`src/rtl/bcd_time_keeper_pkg.sv`:
```
// Shared definitions for the BCD time keeper: mode and field encodings,
// per-field BCD limits, and the field-select rotation helper.
package bcd_time_keeper_pkg;

  typedef enum logic {
    RUN = 1'b0,
    SET = 1'b1
  } mode_e;

  localparam logic [1:0] FIELD_SEC  = 2'd0;
  localparam logic [1:0] FIELD_MIN  = 2'd1;
  localparam logic [1:0] FIELD_HOUR = 2'd2;

  localparam logic [3:0] SEC_MAX_MSB  = 4'd5;
  localparam logic [3:0] SEC_MAX_LSB  = 4'd9;
  localparam logic [3:0] MIN_MAX_MSB  = 4'd5;
  localparam logic [3:0] MIN_MAX_LSB  = 4'd9;
  localparam logic [3:0] HOUR_MAX_MSB = 4'd2;
  localparam logic [3:0] HOUR_MAX_LSB = 4'd3;

  // Selection rotates hour -> min -> sec -> hour; the unused code 3 recovers to hour.
  function automatic logic [1:0] next_field(input logic [1:0] f);
    case (f)
      FIELD_HOUR: next_field = FIELD_MIN;
      FIELD_MIN:  next_field = FIELD_SEC;
      default:    next_field = FIELD_HOUR;
    endcase
  endfunction

endpackage

```
`src/rtl/bcd_time_keeper_if.sv`:
```
// Button/display bus of the time keeper.
//   master: drives the button pulses, observes mode, field select and digits
//   slave : the time keeper itself
interface bcd_time_keeper_if;

  logic       set_toggle;
  logic       field_next;
  logic       inc;
  logic       settime;
  logic [1:0] sel_field;
  logic [3:0] secMSB;
  logic [3:0] secLSB;
  logic [3:0] minMSB;
  logic [3:0] minLSB;
  logic [3:0] hourMSB;
  logic [3:0] hourLSB;
  logic       sec_tick;

  modport master (
    output set_toggle, field_next, inc,
    input  settime, sel_field, secMSB, secLSB, minMSB, minLSB,
           hourMSB, hourLSB, sec_tick
  );

  modport slave (
    input  set_toggle, field_next, inc,
    output settime, sel_field, secMSB, secLSB, minMSB, minLSB,
           hourMSB, hourLSB, sec_tick
  );

endinterface

```
`src/rtl/bcd_time_keeper_bcd_mod_counter.sv`:
```
// Two-digit BCD modulo counter, wrapping from MAX_MSB:MAX_LSB to 00.
//   clk, reset : clock, synchronous active-high reset
//   en         : gates any update this cycle
//   carry_in   : increment request
//   msb, lsb   : registered BCD digits
//   carry_out  : at maximum while an increment is requested
module bcd_mod_counter #(
  parameter logic [3:0] MAX_MSB = 4'd5,
  parameter logic [3:0] MAX_LSB = 4'd9
) (
  input  logic       clk,
  input  logic       reset,
  input  logic       en,
  input  logic       carry_in,
  output logic [3:0] msb,
  output logic [3:0] lsb,
  output logic       carry_out
);

  logic at_max;

  assign at_max    = (msb == MAX_MSB) && (lsb == MAX_LSB);
  assign carry_out = at_max && carry_in;

  // Digit update: wrap at the field maximum, otherwise ordinary BCD increment.
  always_ff @(posedge clk) begin
    if (reset) begin
      msb <= 4'd0;
      lsb <= 4'd0;
    end else if (en && carry_in) begin
      if (at_max) begin
        msb <= 4'd0;
        lsb <= 4'd0;
      end else if (lsb == 4'd9) begin
        msb <= msb + 4'd1;
        lsb <= 4'd0;
      end else begin
        lsb <= lsb + 4'd1;
      end
    end
  end

endmodule

```
`src/rtl/bcd_time_keeper.sv`:
```
// 24-hour hh:mm:ss BCD time keeper with a freeze-and-edit SET mode.
//   clk, reset : system clock, synchronous active-high reset
//   bus        : button pulses in; settime, sel_field, six BCD digits and
//                the one-second sec_tick pulse out (all registered)
module bcd_time_keeper
  import bcd_time_keeper_pkg::*;
#(
  parameter int unsigned TICK_DIV = 100_000_000
) (
  input  logic               clk,
  input  logic               reset,
  bcd_time_keeper_if.slave   bus
);

  localparam int unsigned PRESC_W = (TICK_DIV > 1) ? $clog2(TICK_DIV) : 1;

  mode_e              mode;
  logic [1:0]         sel;
  logic [PRESC_W-1:0] presc;
  logic               sec_tick_q;

  logic tick_c;
  logic run_c;
  logic cnt_en_c;
  logic sec_cin_c, min_cin_c, hour_cin_c;
  logic sec_co_c, min_co_c;
  logic hour_carry_unused;

  logic [3:0] sec_msb, sec_lsb, min_msb, min_lsb, hour_msb, hour_lsb;

  assign run_c  = (mode == RUN);
  assign tick_c = run_c && (presc == PRESC_W'(TICK_DIV - 1));

  // A set_toggle cycle freezes the digits: it discards a coinciding tick in
  // RUN and an inc in SET.
  assign cnt_en_c = !bus.set_toggle;

  // Increment sources: tick ripple chain in RUN, per-field inc (no carry) in SET.
  assign sec_cin_c  = run_c ? tick_c   : (bus.inc && (sel == FIELD_SEC));
  assign min_cin_c  = run_c ? sec_co_c : (bus.inc && (sel == FIELD_MIN));
  assign hour_cin_c = run_c ? min_co_c : (bus.inc && (sel == FIELD_HOUR));

  // Mode FSM, prescaler, field select and tick pulse.
  always_ff @(posedge clk) begin
    if (reset) begin
      mode       <= RUN;
      sel        <= FIELD_HOUR;
      presc      <= '0;
      sec_tick_q <= 1'b0;
    end else begin
      sec_tick_q <= tick_c && !bus.set_toggle;
      case (mode)
        RUN: begin
          if (bus.set_toggle) begin
            mode  <= SET;
            sel   <= FIELD_HOUR;
            presc <= '0;
          end else if (tick_c) begin
            presc <= '0;
          end else begin
            presc <= presc + PRESC_W'(1);
          end
        end
        SET: begin
          presc <= '0;
          if (bus.set_toggle) begin
            mode <= RUN;
          end else if (bus.field_next) begin
            sel <= next_field(sel);
          end
        end
        default: mode <= RUN;
      endcase
    end
  end

  bcd_mod_counter #(.MAX_MSB(SEC_MAX_MSB), .MAX_LSB(SEC_MAX_LSB)) u_sec (
    .clk       (clk),
    .reset     (reset),
    .en        (cnt_en_c),
    .carry_in  (sec_cin_c),
    .msb       (sec_msb),
    .lsb       (sec_lsb),
    .carry_out (sec_co_c)
  );

  bcd_mod_counter #(.MAX_MSB(MIN_MAX_MSB), .MAX_LSB(MIN_MAX_LSB)) u_min (
    .clk       (clk),
    .reset     (reset),
    .en        (cnt_en_c),
    .carry_in  (min_cin_c),
    .msb       (min_msb),
    .lsb       (min_lsb),
    .carry_out (min_co_c)
  );

  // Day rollover carry has no consumer.
  bcd_mod_counter #(.MAX_MSB(HOUR_MAX_MSB), .MAX_LSB(HOUR_MAX_LSB)) u_hour (
    .clk       (clk),
    .reset     (reset),
    .en        (cnt_en_c),
    .carry_in  (hour_cin_c),
    .msb       (hour_msb),
    .lsb       (hour_lsb),
    .carry_out (hour_carry_unused)
  );

  assign bus.settime   = (mode == SET);
  assign bus.sel_field = sel;
  assign bus.sec_tick  = sec_tick_q;
  assign bus.secMSB    = sec_msb;
  assign bus.secLSB    = sec_lsb;
  assign bus.minMSB    = min_msb;
  assign bus.minLSB    = min_lsb;
  assign bus.hourMSB   = hour_msb;
  assign bus.hourLSB   = hour_lsb;

endmodule

```
`src/flat_wrapper.sv`:
```
// flat-port wrapper written by rule: the top's interface ports become plain ports
module bcd_time_keeper_flat import bcd_time_keeper_pkg::*;
#(
  parameter int unsigned TICK_DIV = 100_000_000
)
  (clk, reset, bus_set_toggle, bus_field_next, bus_inc, bus_settime, bus_sel_field, bus_secMSB, bus_secLSB, bus_minMSB, bus_minLSB, bus_hourMSB, bus_hourLSB, bus_sec_tick);
  bcd_time_keeper_if bus_i ();
  input  logic clk;
  input  logic reset;
  input wire logic [$bits(bus_i.set_toggle)-1:0] bus_set_toggle;
  input wire logic [$bits(bus_i.field_next)-1:0] bus_field_next;
  input wire logic [$bits(bus_i.inc)-1:0] bus_inc;
  output wire logic [$bits(bus_i.settime)-1:0] bus_settime;
  output wire logic [$bits(bus_i.sel_field)-1:0] bus_sel_field;
  output wire logic [$bits(bus_i.secMSB)-1:0] bus_secMSB;
  output wire logic [$bits(bus_i.secLSB)-1:0] bus_secLSB;
  output wire logic [$bits(bus_i.minMSB)-1:0] bus_minMSB;
  output wire logic [$bits(bus_i.minLSB)-1:0] bus_minLSB;
  output wire logic [$bits(bus_i.hourMSB)-1:0] bus_hourMSB;
  output wire logic [$bits(bus_i.hourLSB)-1:0] bus_hourLSB;
  output wire logic [$bits(bus_i.sec_tick)-1:0] bus_sec_tick;
  assign bus_i.set_toggle = bus_set_toggle;
  assign bus_i.field_next = bus_field_next;
  assign bus_i.inc = bus_inc;
  assign bus_settime = bus_i.settime;
  assign bus_sel_field = bus_i.sel_field;
  assign bus_secMSB = bus_i.secMSB;
  assign bus_secLSB = bus_i.secLSB;
  assign bus_minMSB = bus_i.minMSB;
  assign bus_minLSB = bus_i.minLSB;
  assign bus_hourMSB = bus_i.hourMSB;
  assign bus_hourLSB = bus_i.hourLSB;
  assign bus_sec_tick = bus_i.sec_tick;
  bcd_time_keeper #(.TICK_DIV(TICK_DIV)) u_core (.clk(clk), .reset(reset), .bus(bus_i));
endmodule
```
`config.mk`:
```
export PLATFORM = asap7
export DESIGN_NAME = bcd_time_keeper_flat
export DESIGN_NICKNAME = d
export VERILOG_FILES = /design/src/rtl/bcd_time_keeper_pkg.sv /design/src/rtl/bcd_time_keeper_if.sv /design/src/rtl/bcd_time_keeper_bcd_mod_counter.sv /design/src/rtl/bcd_time_keeper.sv /design/src/flat_wrapper.sv
export SDC_FILE = /design/constraint.sdc
export NUM_CORES = 1
export LEC_CHECK = 0
export BUFFER_PORTS_ARGS = -buffer_cell BUFx4_ASAP7_75t_R
export CAP_MARGIN = 20
export CELL_PAD_IN_SITES_DETAIL_PLACEMENT = 1
export CELL_PAD_IN_SITES_GLOBAL_PLACEMENT = 1
export CORE_ASPECT_RATIO = 0.8
export CORE_UTILIZATION = 42
export CORNER = TC
export CTS_CLUSTER_DIAMETER = 20
export DETAILED_ROUTE_END_ITERATION = 6
export PLACE_DENSITY_LB_ADDON = 0.1
export RECOVER_POWER = 25
export SLEW_MARGIN = 20
export SYNTH_ARGS = -nofsm -noshare
export SYNTH_HDL_FRONTEND = slang
export SYNTH_SLANG_ARGS = --single-unit
export TNS_END_PERCENT = 1
```
`constraint.sdc`:
```
# times in ps, capacitances in fF
create_clock -name clk -period 400 [get_ports clk]
set_input_delay 20 -clock clk [delete_from_list [all_inputs] [get_ports clk]]
set_output_delay 20 -clock clk [all_outputs]
set_load 1 [all_outputs]
```
==> Yosys cells after proc, flatten, opt, wreduce, memory -nomap -nowiden <==
Cells that the tools add are included.
{ "word_totals": {"word_cells": 79, "input_bits": 5, "output_inout_bits": 28, "register_bits": 55} }
{ "classes": {"addsub": 7, "n_bitwise": 1, "mux": 26, "reduce_logical": 22, "n_eq_ne": 13} }
{ "op_table": {"columns": ["operator", "n"], "rows": [
  ["two-way mux 27 bit", 2],
  ["one-hot mux 27 bit (2 select lines)", 1],
  ["two-way mux 4 bit", 12],
  ["adder 27 x 1 -> 27 bit (second input constant)", 1],
  ["equality test 27 bit (second input constant)", 1],
  ["adder 4 x 1 -> 4 bit (second input constant)", 6],
  ["logical AND 1 bit", 13],
  ["equality test 4 bit (second input constant)", 3],
  ["equality test 4 x 2 -> 1 bit (second input constant)", 2],
  ["equality test 4 x 3 -> 1 bit (second input constant)", 2],
  ["one-hot mux 2 bit (2 select lines)", 2],
  ["two-way mux 2 bit", 3],
  ["inequality test 2 bit (second input constant)", 3],
  ["AND reduction 2 bit", 3],
  ["nonzero test 2 bit", 3],
  ["two-way mux 1 bit", 5],
  ["AND reduction 3 bit", 1],
  ["equality test 2 x 1 -> 1 bit (second input constant)", 1],
  ["equality test 2 bit (second input constant)", 1],
  ["zero test 2 bit", 1],
  ["one-hot mux 1 bit (2 select lines)", 1],
  ["zero test 1 bit", 1],
  ["NOT 1 bit", 1]
]} }

==> Depth between registers and ports, before layout <==
Gate-level depths: netlist of the first run.
{ "logic_depth": {"ltp_word": 9, "mapped_depth": 9, "depth_no_buf": 7} }

==> Modules after synthesis <==
Synthesis of the first run repeated with hierarchy kept, for this count alone.
{ "unflattened": {"cells_unflattened": 333, "area_unflattened_um2": 43.011} }
{ "by_module_without_submodules": {"columns": ["mod", "cells_each", "seq_area_each_um2", "n_inst", "area_per_inst_um2"], "rows": [
  ["bcd_time_keeper", 171, 9.040, 1, 22.876],
  ["bcd_mod_counter at u_core.u_min ...", 53, 2.333, 2, 6.634],
  ["bcd_mod_counter at u_core.u_hour", 56, 2.333, 1, 6.867]
]} }

==> Worst setup path before layout of the first run <==
OpenSTA, ideal clock, no wires.
{ "synth_timing": {"path_type": "register to register", "start": "register u_core.presc[0]", "end": "register u_core.presc[23]", "path_stages_with_launch": 9, "required_time_ps": 379.8, "n_path_buf": 1, "setup_ps": 20.2, "synth_period_minus_slack_ps": 389.5, "setup_slack_ps": 10.5, "arrival_time_ps": 369.3, "path_cell_list": "DFFHQNx1 > OR4x2 > OR3x2 > OR4x2 > OR4x1 > BUFx6f > OR4x1 > NAND2x1 > AND3x2"} }
{ "synth_between": {"elab_chain_len": 5, "elab_cells_between_ends": 6, "classes_between": "add/sub (1); eq/ne (1); mux (3); reduce/logical (1)"} }
{ "synth_rtl": {"columns": ["item", "line_no", "rtl"], "rows": [
  ["start, declared", "bcd_time_keeper.sv:19", "logic [PRESC_W-1:0] presc;"],
  ["start signal, assigned", "bcd_time_keeper.sv:61", "presc <= presc + PRESC_W'(1);"],
  ["parallel branches: the longest is 2 deep, another holds adder 27 x 1 -> 27 bit", null, null],
  ["two-way mux 27 bit (*)", "bcd_time_keeper.sv:58", "end else if (tick_c) begin"],
  ["two-way mux 27 bit (*)", "bcd_time_keeper.sv:54", "if (bus.set_toggle) begin"],
  ["one-hot mux 27 bit (2 select lines) (*)", "bcd_time_keeper.sv:52", "case (mode)"]
]} }
Mark *: on every way between the ends.
A chain may end at the register's enable or synchronous reset.

==> Worst setup path in the final report of the first run <==
{ "layout_timing": {"start": "register u_core.presc[5]", "end": "register u_core.presc[24]"} }
The elaborated chain is that of the path after synthesis.

==> results.json, run 1 <==
{
  "outcome": "completed",
  "dp_hpwl_microns": 579,
  "ff2ff_path_depth": 8,
  "holdPathStages": 3,
  "synth.distinct_cells": 32,
  "rsz0062_at_grt": "no",
  "pre_cts_slack_ps": 27.2,
  "io_pins": 33,
  "power.density_mw_per_mm2": 5750,
  "num_vias": 2900,
  "synth_area_sq_um": 40.8,
  "ys.flop_type": "DFFHQNx1",
  "crit_fanout": 7,
  "core-area_sq_um": 94.7,
  "min-delay-start": "reset",
  "slew_headroom_pct": 74.7,
  "netlist_instances": 325,
  "drtPass1Iterations": 3,
  "clk_pin_slew_ps": 30,
  "postCtsSetupRepairBufs": 0,
  "initial_utilization_pct": 43.1,
  "ys_seq_elements": 55,
  "overflow": 0,
  "ant_nets": 0,
  "cts-hold-fix-buffers": 1,
  "vias_per_cell": 6.74,
  "slew_viol_final": 0,
  "reg2reg_from": "u_core.presc[5]",
  "syn-num-nets": 330,
  "crit_type": "flip-flop to flip-flop",
  "grt_usage_pct": 7.03,
  "async_reset_ff_share_pct": 0,
  "syn_area_per_cell_sq_um": 0.126,
  "critPathCaptureType": "flip-flop",
  "cts_tree": "built",
  "drive_above_1_share_pct": 32.2,
  "hold_end": "u_core.u_sec.msb[2]",
  "ys_seq_area_share_pct": 39.3,
  "p_sw_mw": 0.0619,
  "min_path_type": "input pin to flip-flop",
  "ctsResizeCount": 0,
  "routed_wirelength_microns": 768,
  "p_clk_share_pct": 33.7,
  "critPathLaunchType": "flip-flop",
  "n_fill_cell": 639,
  "cts_root_buffer": "BUFx4",
  "fin_worst_hold_slack_ps": 3.77,
  "clk_path_buf_depth": 2,
  "maxCapViolCount": 0,
  "die_area_sq_um": 141,
  "internal_power_mw": 0.208,
  "wl_per_cell_microns": 1.79,
  "setup_viol_count_final": 0,
  "p_leak_nw": 47.4,
  "swShare_pct": 22.9,
  "crit_required_ps": 449,
  "timing.setup.tns_ps": 0,
  "timing.final.ws_setup_ps": 25.9,
  "cts_max_level": 2,
  "cts_made_buffers": 5,
  "worst_clock_skew_ps": 4.21,
  "arrival_ps": 423,
  "report.final.hold_viol_count": 0,
  "grt_pass1_vias": 2801,
  "period_minus_slack_ps": 374,
  "dr.first_iter.drc_count": 60,
  "die_w_microns": 13.0,
  "fin_crit_sh_pct": 93.5,
  "r2r_slack_ps": 26,
  "fp.dieH_microns": 10.8,
  "numPortBuffers": 32,
  "seq_power_share_pct": 60.5,
  "fmaxAchievable_mhz": 2670,
  "antenna_cells": 0,
  "p_comb_share_pct": 5.8,
  "worst_pin_slew_ps": 81.0,
  "yosys_warnings": 1,
  "grt_pass1_wl_microns": 1280,
  "insertion_delay_ps": 60,
  "syn_to_final_growth_pct": 15.3,
  "reg2reg_to": "u_core.presc[24]",
  "cts_sinks": 55,
  "rows": 32,
  "place.gp.congestion": 0.516,
  "max-vdd-ir-drop_uv": 2690,
  "drc_errors": 0,
  "nets": 370,
  "grt_max_degree": 22
}
[cells by family after synthesis]
family                    Yosys count  share of synthesized area (%)
xor gates and xnor gates           12                           4.75
DFF                                55                           39.3
and+or+nand+nor                   150                           34.1
buffers and inverters              55                           7.07
AOI/OAI and AO/OA                  53                           14.8
[metrics by stage]
stage          instance area, sq um  power (mW)  instances  util [%]
6_report                       47.0       0.270        430      49.7
5_1_grt                        47.0       0.277        430      49.7
4_1_cts                        47.0       0.273        430      49.7
3_5_place_dp                   46.1       0.187        421      48.6
3_3_place_gp                   46.1       0.187        421      48.6
2_1_floorplan                  40.8       0.182        325         -
[cells in the mapped netlist (8+ instances only)]
cell type	count	area, sq um
AND2x2	17	1.49
XNOR2x2	8	1.28
NAND2x1	24	2.10
AND3x1	26	2.27
OR4x1	15	1.53
NOR2x1	12	1.05
AO21x1	10	0.875
OAI21x1	12	1.40
INVx1	41	1.79
OR3x1	24	2.10
DFFHQNx1	55	16.0
OA21x2	12	1.22
OR2x2	9	0.787
BUFx2	13	0.948
[layer usage]
| layer | wire [microns] | GRT usage, % |
|---|---|---|
| M2 | 365 | 17.4 |
| M3 | 333 | 12.7 |
| M4 | 50 | 2.30 |
| M5 | 19 | 2.07 |
| M6 | 0 | 0 |
| M7 | 0 | 0 |
[placed cells by master (no fill, tap or decap), drive strengths merged]
master | netlist | layout
DFFHQN | 55 | 55
BUF | 14 | 54
INV | 41 | 42
AND3 | 27 | 27
OR3 | 25 | 25
NAND2 | 24 | 24
AND2 | 17 | 17
OR4 | 17 | 17
OA21 | 12 | 12
NOR2 | 12 | 12
OAI21 | 12 | 12
AO21 | 10 | 10
OR2 | 10 | 10
XNOR2 | 9 | 9
OR5 | 7 | 7
AND4 | 7 | 7
AOI21 | 6 | 6
OA211 | 6 | 6
AND5 | 3 | 3
XOR2 | 3 | 3
OA31 | 2 | 2
AO32 | 2 | 2
NOR3 | 1 | 1
AOI211 | 1 | 1
AO22 | 1 | 1
AO33 | 1 | 1
[state kept, by name (all words and copies together) (netlist names)]
| register | cells |
|---|---|
| u_core.bus.settime | 1 |
| u_core.u_sec.msb | 4 |
| u_core.u_min.msb | 4 |
| u_core.u_hour.msb | 4 |
| u_core.u_min.lsb | 4 |
| u_core.presc | 27 |
| u_core.bus.sec_tick | 1 |
| u_core.bus.sel_field | 2 |
| u_core.u_sec.lsb | 4 |
| u_core.u_hour.lsb | 4 |
[layout make-up]
cell class	count	area (sq um)	share of cell area, %
well taps	64	1.87	3.97
clock inverters	1	0.0729	0.155
multi-input cells	215	21.9	46.5
inverters	41	1.79	3.81
repair buffers	47	4.55	9.67
clock buffers	7	0.831	1.77
flip-flops and latches	55	16.0	34.1
[power by group through the flow]
stage                     registers, mW  logic, mW  clock network, mW
after floorplan                   0.171     0.0113                  0
after global placement            0.171     0.0156                  0
after detailed placement          0.171     0.0157                  0
after CTS                         0.164     0.0159             0.0932
after global routing              0.164     0.0164             0.0966
final                             0.164     0.0156             0.0912
[how the worst max path moves through the flow]
stage                         start                to  slack (ps)
floorplan           u_core.presc[0]  u_core.presc[23]          11
global placement    u_core.presc[2]  u_core.presc[24]          28
detailed placement  u_core.presc[2]  u_core.presc[24]          27
CTS                 u_core.presc[2]  u_core.presc[24]          26
global route        u_core.presc[5]  u_core.presc[24]          16
finish              u_core.presc[5]  u_core.presc[24]          26
[critical path, stage by stage, from the launching register on]
cell and delay (ps):
DFFHQNx1 65, OR4x1 48, OR3x2 45, OR4x2 48, OR4x1 59, BUFx3 33
OR2x2 26, NAND2x1 10, OA211x2 28
No activity file was read; power rests on OpenSTA's default activity.
==> inputs of run 2 (changes only) <==
- GPL_TIMING_DRIVEN: unset -> 0
- PLACE_DENSITY: unset -> 0.75
- PLACE_DENSITY_LB_ADDON: 0.1 -> unset
==> results.json, run 2 (synthesis gave the netlist of run 1 again) <==
{
  "outcome": "completed",
  "rows": 32,
  "antenna_cells": 0,
  "crit_required_ps": 452,
  "crit_fanout": 10,
  "max_stage_delay_ps": 63,
  "crit_type": "flip-flop to flip-flop",
  "grt_usage_pct": 6.86,
  "regMostFlops": "u_core.presc",
  "die_w_microns": 13.0,
  "power.density_mw_per_mm2": 5880,
  "report.final.hold_viol_count": 0,
  "critical-path-top-delay-family": "simple AND/OR/NAND/NOR gates",
  "fp.dieH_microns": 10.8,
  "routed_wirelength_microns": 770,
  "use_m3_pct": 12.8,
  "critPathLaunchType": "flip-flop",
  "die_area_sq_um": 141,
  "period_minus_slack_ps": 389,
  "clk_path_buf_depth": 2,
  "maxCapViolCount": 0,
  "fmaxAchievable_mhz": 2570,
  "mostFrequentLayoutCell": "DFFHQNx1",
  "setup_viol_count_final": 0,
  "vias_per_cell": 6.70,
  "largest_reg_flops": 27,
  "min_path_type": "input pin to flip-flop",
  "cts_made_buffers": 5,
  "use_m4_pct": 2.13,
  "worst_clock_skew_ps": 4.88,
  "r2r_slack_ps": 11,
  "path_buf_inv": 1,
  "grt_pass1_wl_microns": 1250,
  "place.gp.congestion": 0.504,
  "p_clk_share_pct": 35.6,
  "ff2ff_path_depth": 8,
  "p_sw_mw": 0.0637,
  "crit_chain": "OR4x2, OR3x2, OR4x2, OR4x1, BUFx6f, OR4x1, NAND2x1, AND3x2",
  "slew_headroom_pct": 81.4,
  "rsz0062_at_grt": "no",
  "dpl.cell_count": 420,
  "internal_power_mw": 0.215,
  "final_cell_mix": "55 x DFFHQNx1, 41 x INVx1, 36 x BUFx4",
  "overflow": 0,
  "drc_errors": 0,
  "holdPathStages": 3,
  "dp_hpwl_microns": 576,
  "fin_crit_sh_pct": 97.2,
  "m2_usage_pct": 17.0,
  "critPathCaptureType": "flip-flop",
  "power_mw": 0.279,
  "max-vdd-ir-drop_uv": 2620,
  "timing.setup.tns_ps": 0,
  "arrival_ps": 441,
  "p_leak_nw": 47.9,
  "core-area_sq_um": 94.7,
  "initial_utilization_pct": 43.1,
  "cts_tree": "built",
  "p_comb_share_pct": 5.9,
  "nets": 375,
  "swShare_pct": 22.8,
  "drtPass1Iterations": 3,
  "grt_max_degree": 18,
  "dr.first_iter.drc_count": 51,
  "io_pins": 33,
  "numPortBuffers": 31,
  "clk_pin_slew_ps": 32,
  "ctsResizeCount": 0,
  "reg2reg_from": "u_core.presc[2]",
  "num_vias": 2913,
  "cts_sinks": 55,
  "min-delay-start": "bus_set_toggle",
  "cts_root_buffer": "BUFx4",
  "reg2reg_to": "u_core.presc[23]",
  "instances_no_fill": 435,
  "hold_end": "u_core.bus.sec_tick",
  "wl_per_cell_microns": 1.77,
  "insertion_delay_ps": 60,
  "grt_busiest_layer": "M2",
  "slew_viol_final": 0,
  "syn_to_final_growth_pct": 16.3,
  "ant_nets": 0,
  "grt_pass1_vias": 2760,
  "worst_pin_slew_ps": 59.5,
  "drive_above_1_share_pct": 33.2,
  "startpoint": "u_core.presc[2]",
  "cts_max_level": 2,
  "cp_slowest_cell": "DFFHQNx1",
  "seq_power_share_pct": 58.6
}
[run 2: cell types whose count changed in the layout (fill, tap and decap cells not counted)]
cell    change
BUFx2      +12
BUFx4f      -1
INVx6       +1
BUFx10      +1
BUFx3       -7
BUFx4       -1
INVx3       -1
BUFx6f      +1
[run 2: metal layers]
metal	wire (microns)	part of all wire, %	vias up
M3	348	45	90
M4	50	6.5	22
M5	15	1.9	0
M6	0	0	0
M7	0	0	-
M2	357	46	1592
M1	-	-	1209
[run 2: power by group through the flow]
stage | Clock [mW] | Combinational [mW] | Sequential, mW
after CTS | 0.102 | 0.0165 | 0.164
final | 0.0993 | 0.0163 | 0.164
after floorplan | 0 | 0.0113 | 0.171
after global routing | 0.105 | 0.0173 | 0.164
after detailed placement | 0 | 0.0155 | 0.171
after global placement | 0 | 0.0155 | 0.171
[run 2: metrics by stage]
| stage | cell area [sq um] | setup WS (ps) | hold slack [ps] | util, % |
|---|---|---|---|---|
| floorplan | 40.8 | 10.5 | 34.8 | - |
| global placement | 45.8 | -6.49 | 64.3 | 48.4 |
| detailed placement | 45.8 | -7.51 | 63.7 | 48.4 |
| CTS | 47.1 | 1.91 | 5.62 | 49.8 |
| global route | 47.5 | 1.89 | 6.94 | 50.1 |
| finish | 47.5 | 11.2 | 6.24 | 50.1 |
[run 2: worst max path at each step]
stage,to,cells after the start
2_1_floorplan,u_core.presc[23],8
3_3_place_gp,u_core.presc[23],8
3_5_place_dp,u_core.presc[23],8
4_1_cts,u_core.presc[23],8
5_1_grt,u_core.u_sec.msb[3],9
6_report,u_core.presc[23],8
[run 2: final cells by class]
type | instances | area, sq um
multi-input combinational | 215 | 21.9
sequential | 55 | 16.0
fill | 655 | 47.2
timing repair buffer | 38 | 3.76
clock inverter | 1 | 0.117
tap | 64 | 1.87
buffer | 14 | 1.09
inverter | 41 | 1.79
clock buffer | 7 | 0.919
[run 2: worst register-to-register path, stage delays in order, from the launching register on]
cell      delay [ps]
DFFHQNx1          63
OR4x2             56
OR3x2             47
OR4x2             59
OR4x1             45
BUFx6f            24
OR4x1             45
NAND2x1           14
AND3x2            28
[run 2: what timing repair did]
item / in CTS / in global routing
pin swaps: 0 / 1
endpoints found under the hold margin: 2 / 0
endpoints found under the setup margin: 1 / 2
hold buffers: 1 / 0
setup buffers: 2 / 4
gates cloned: 0 / 0
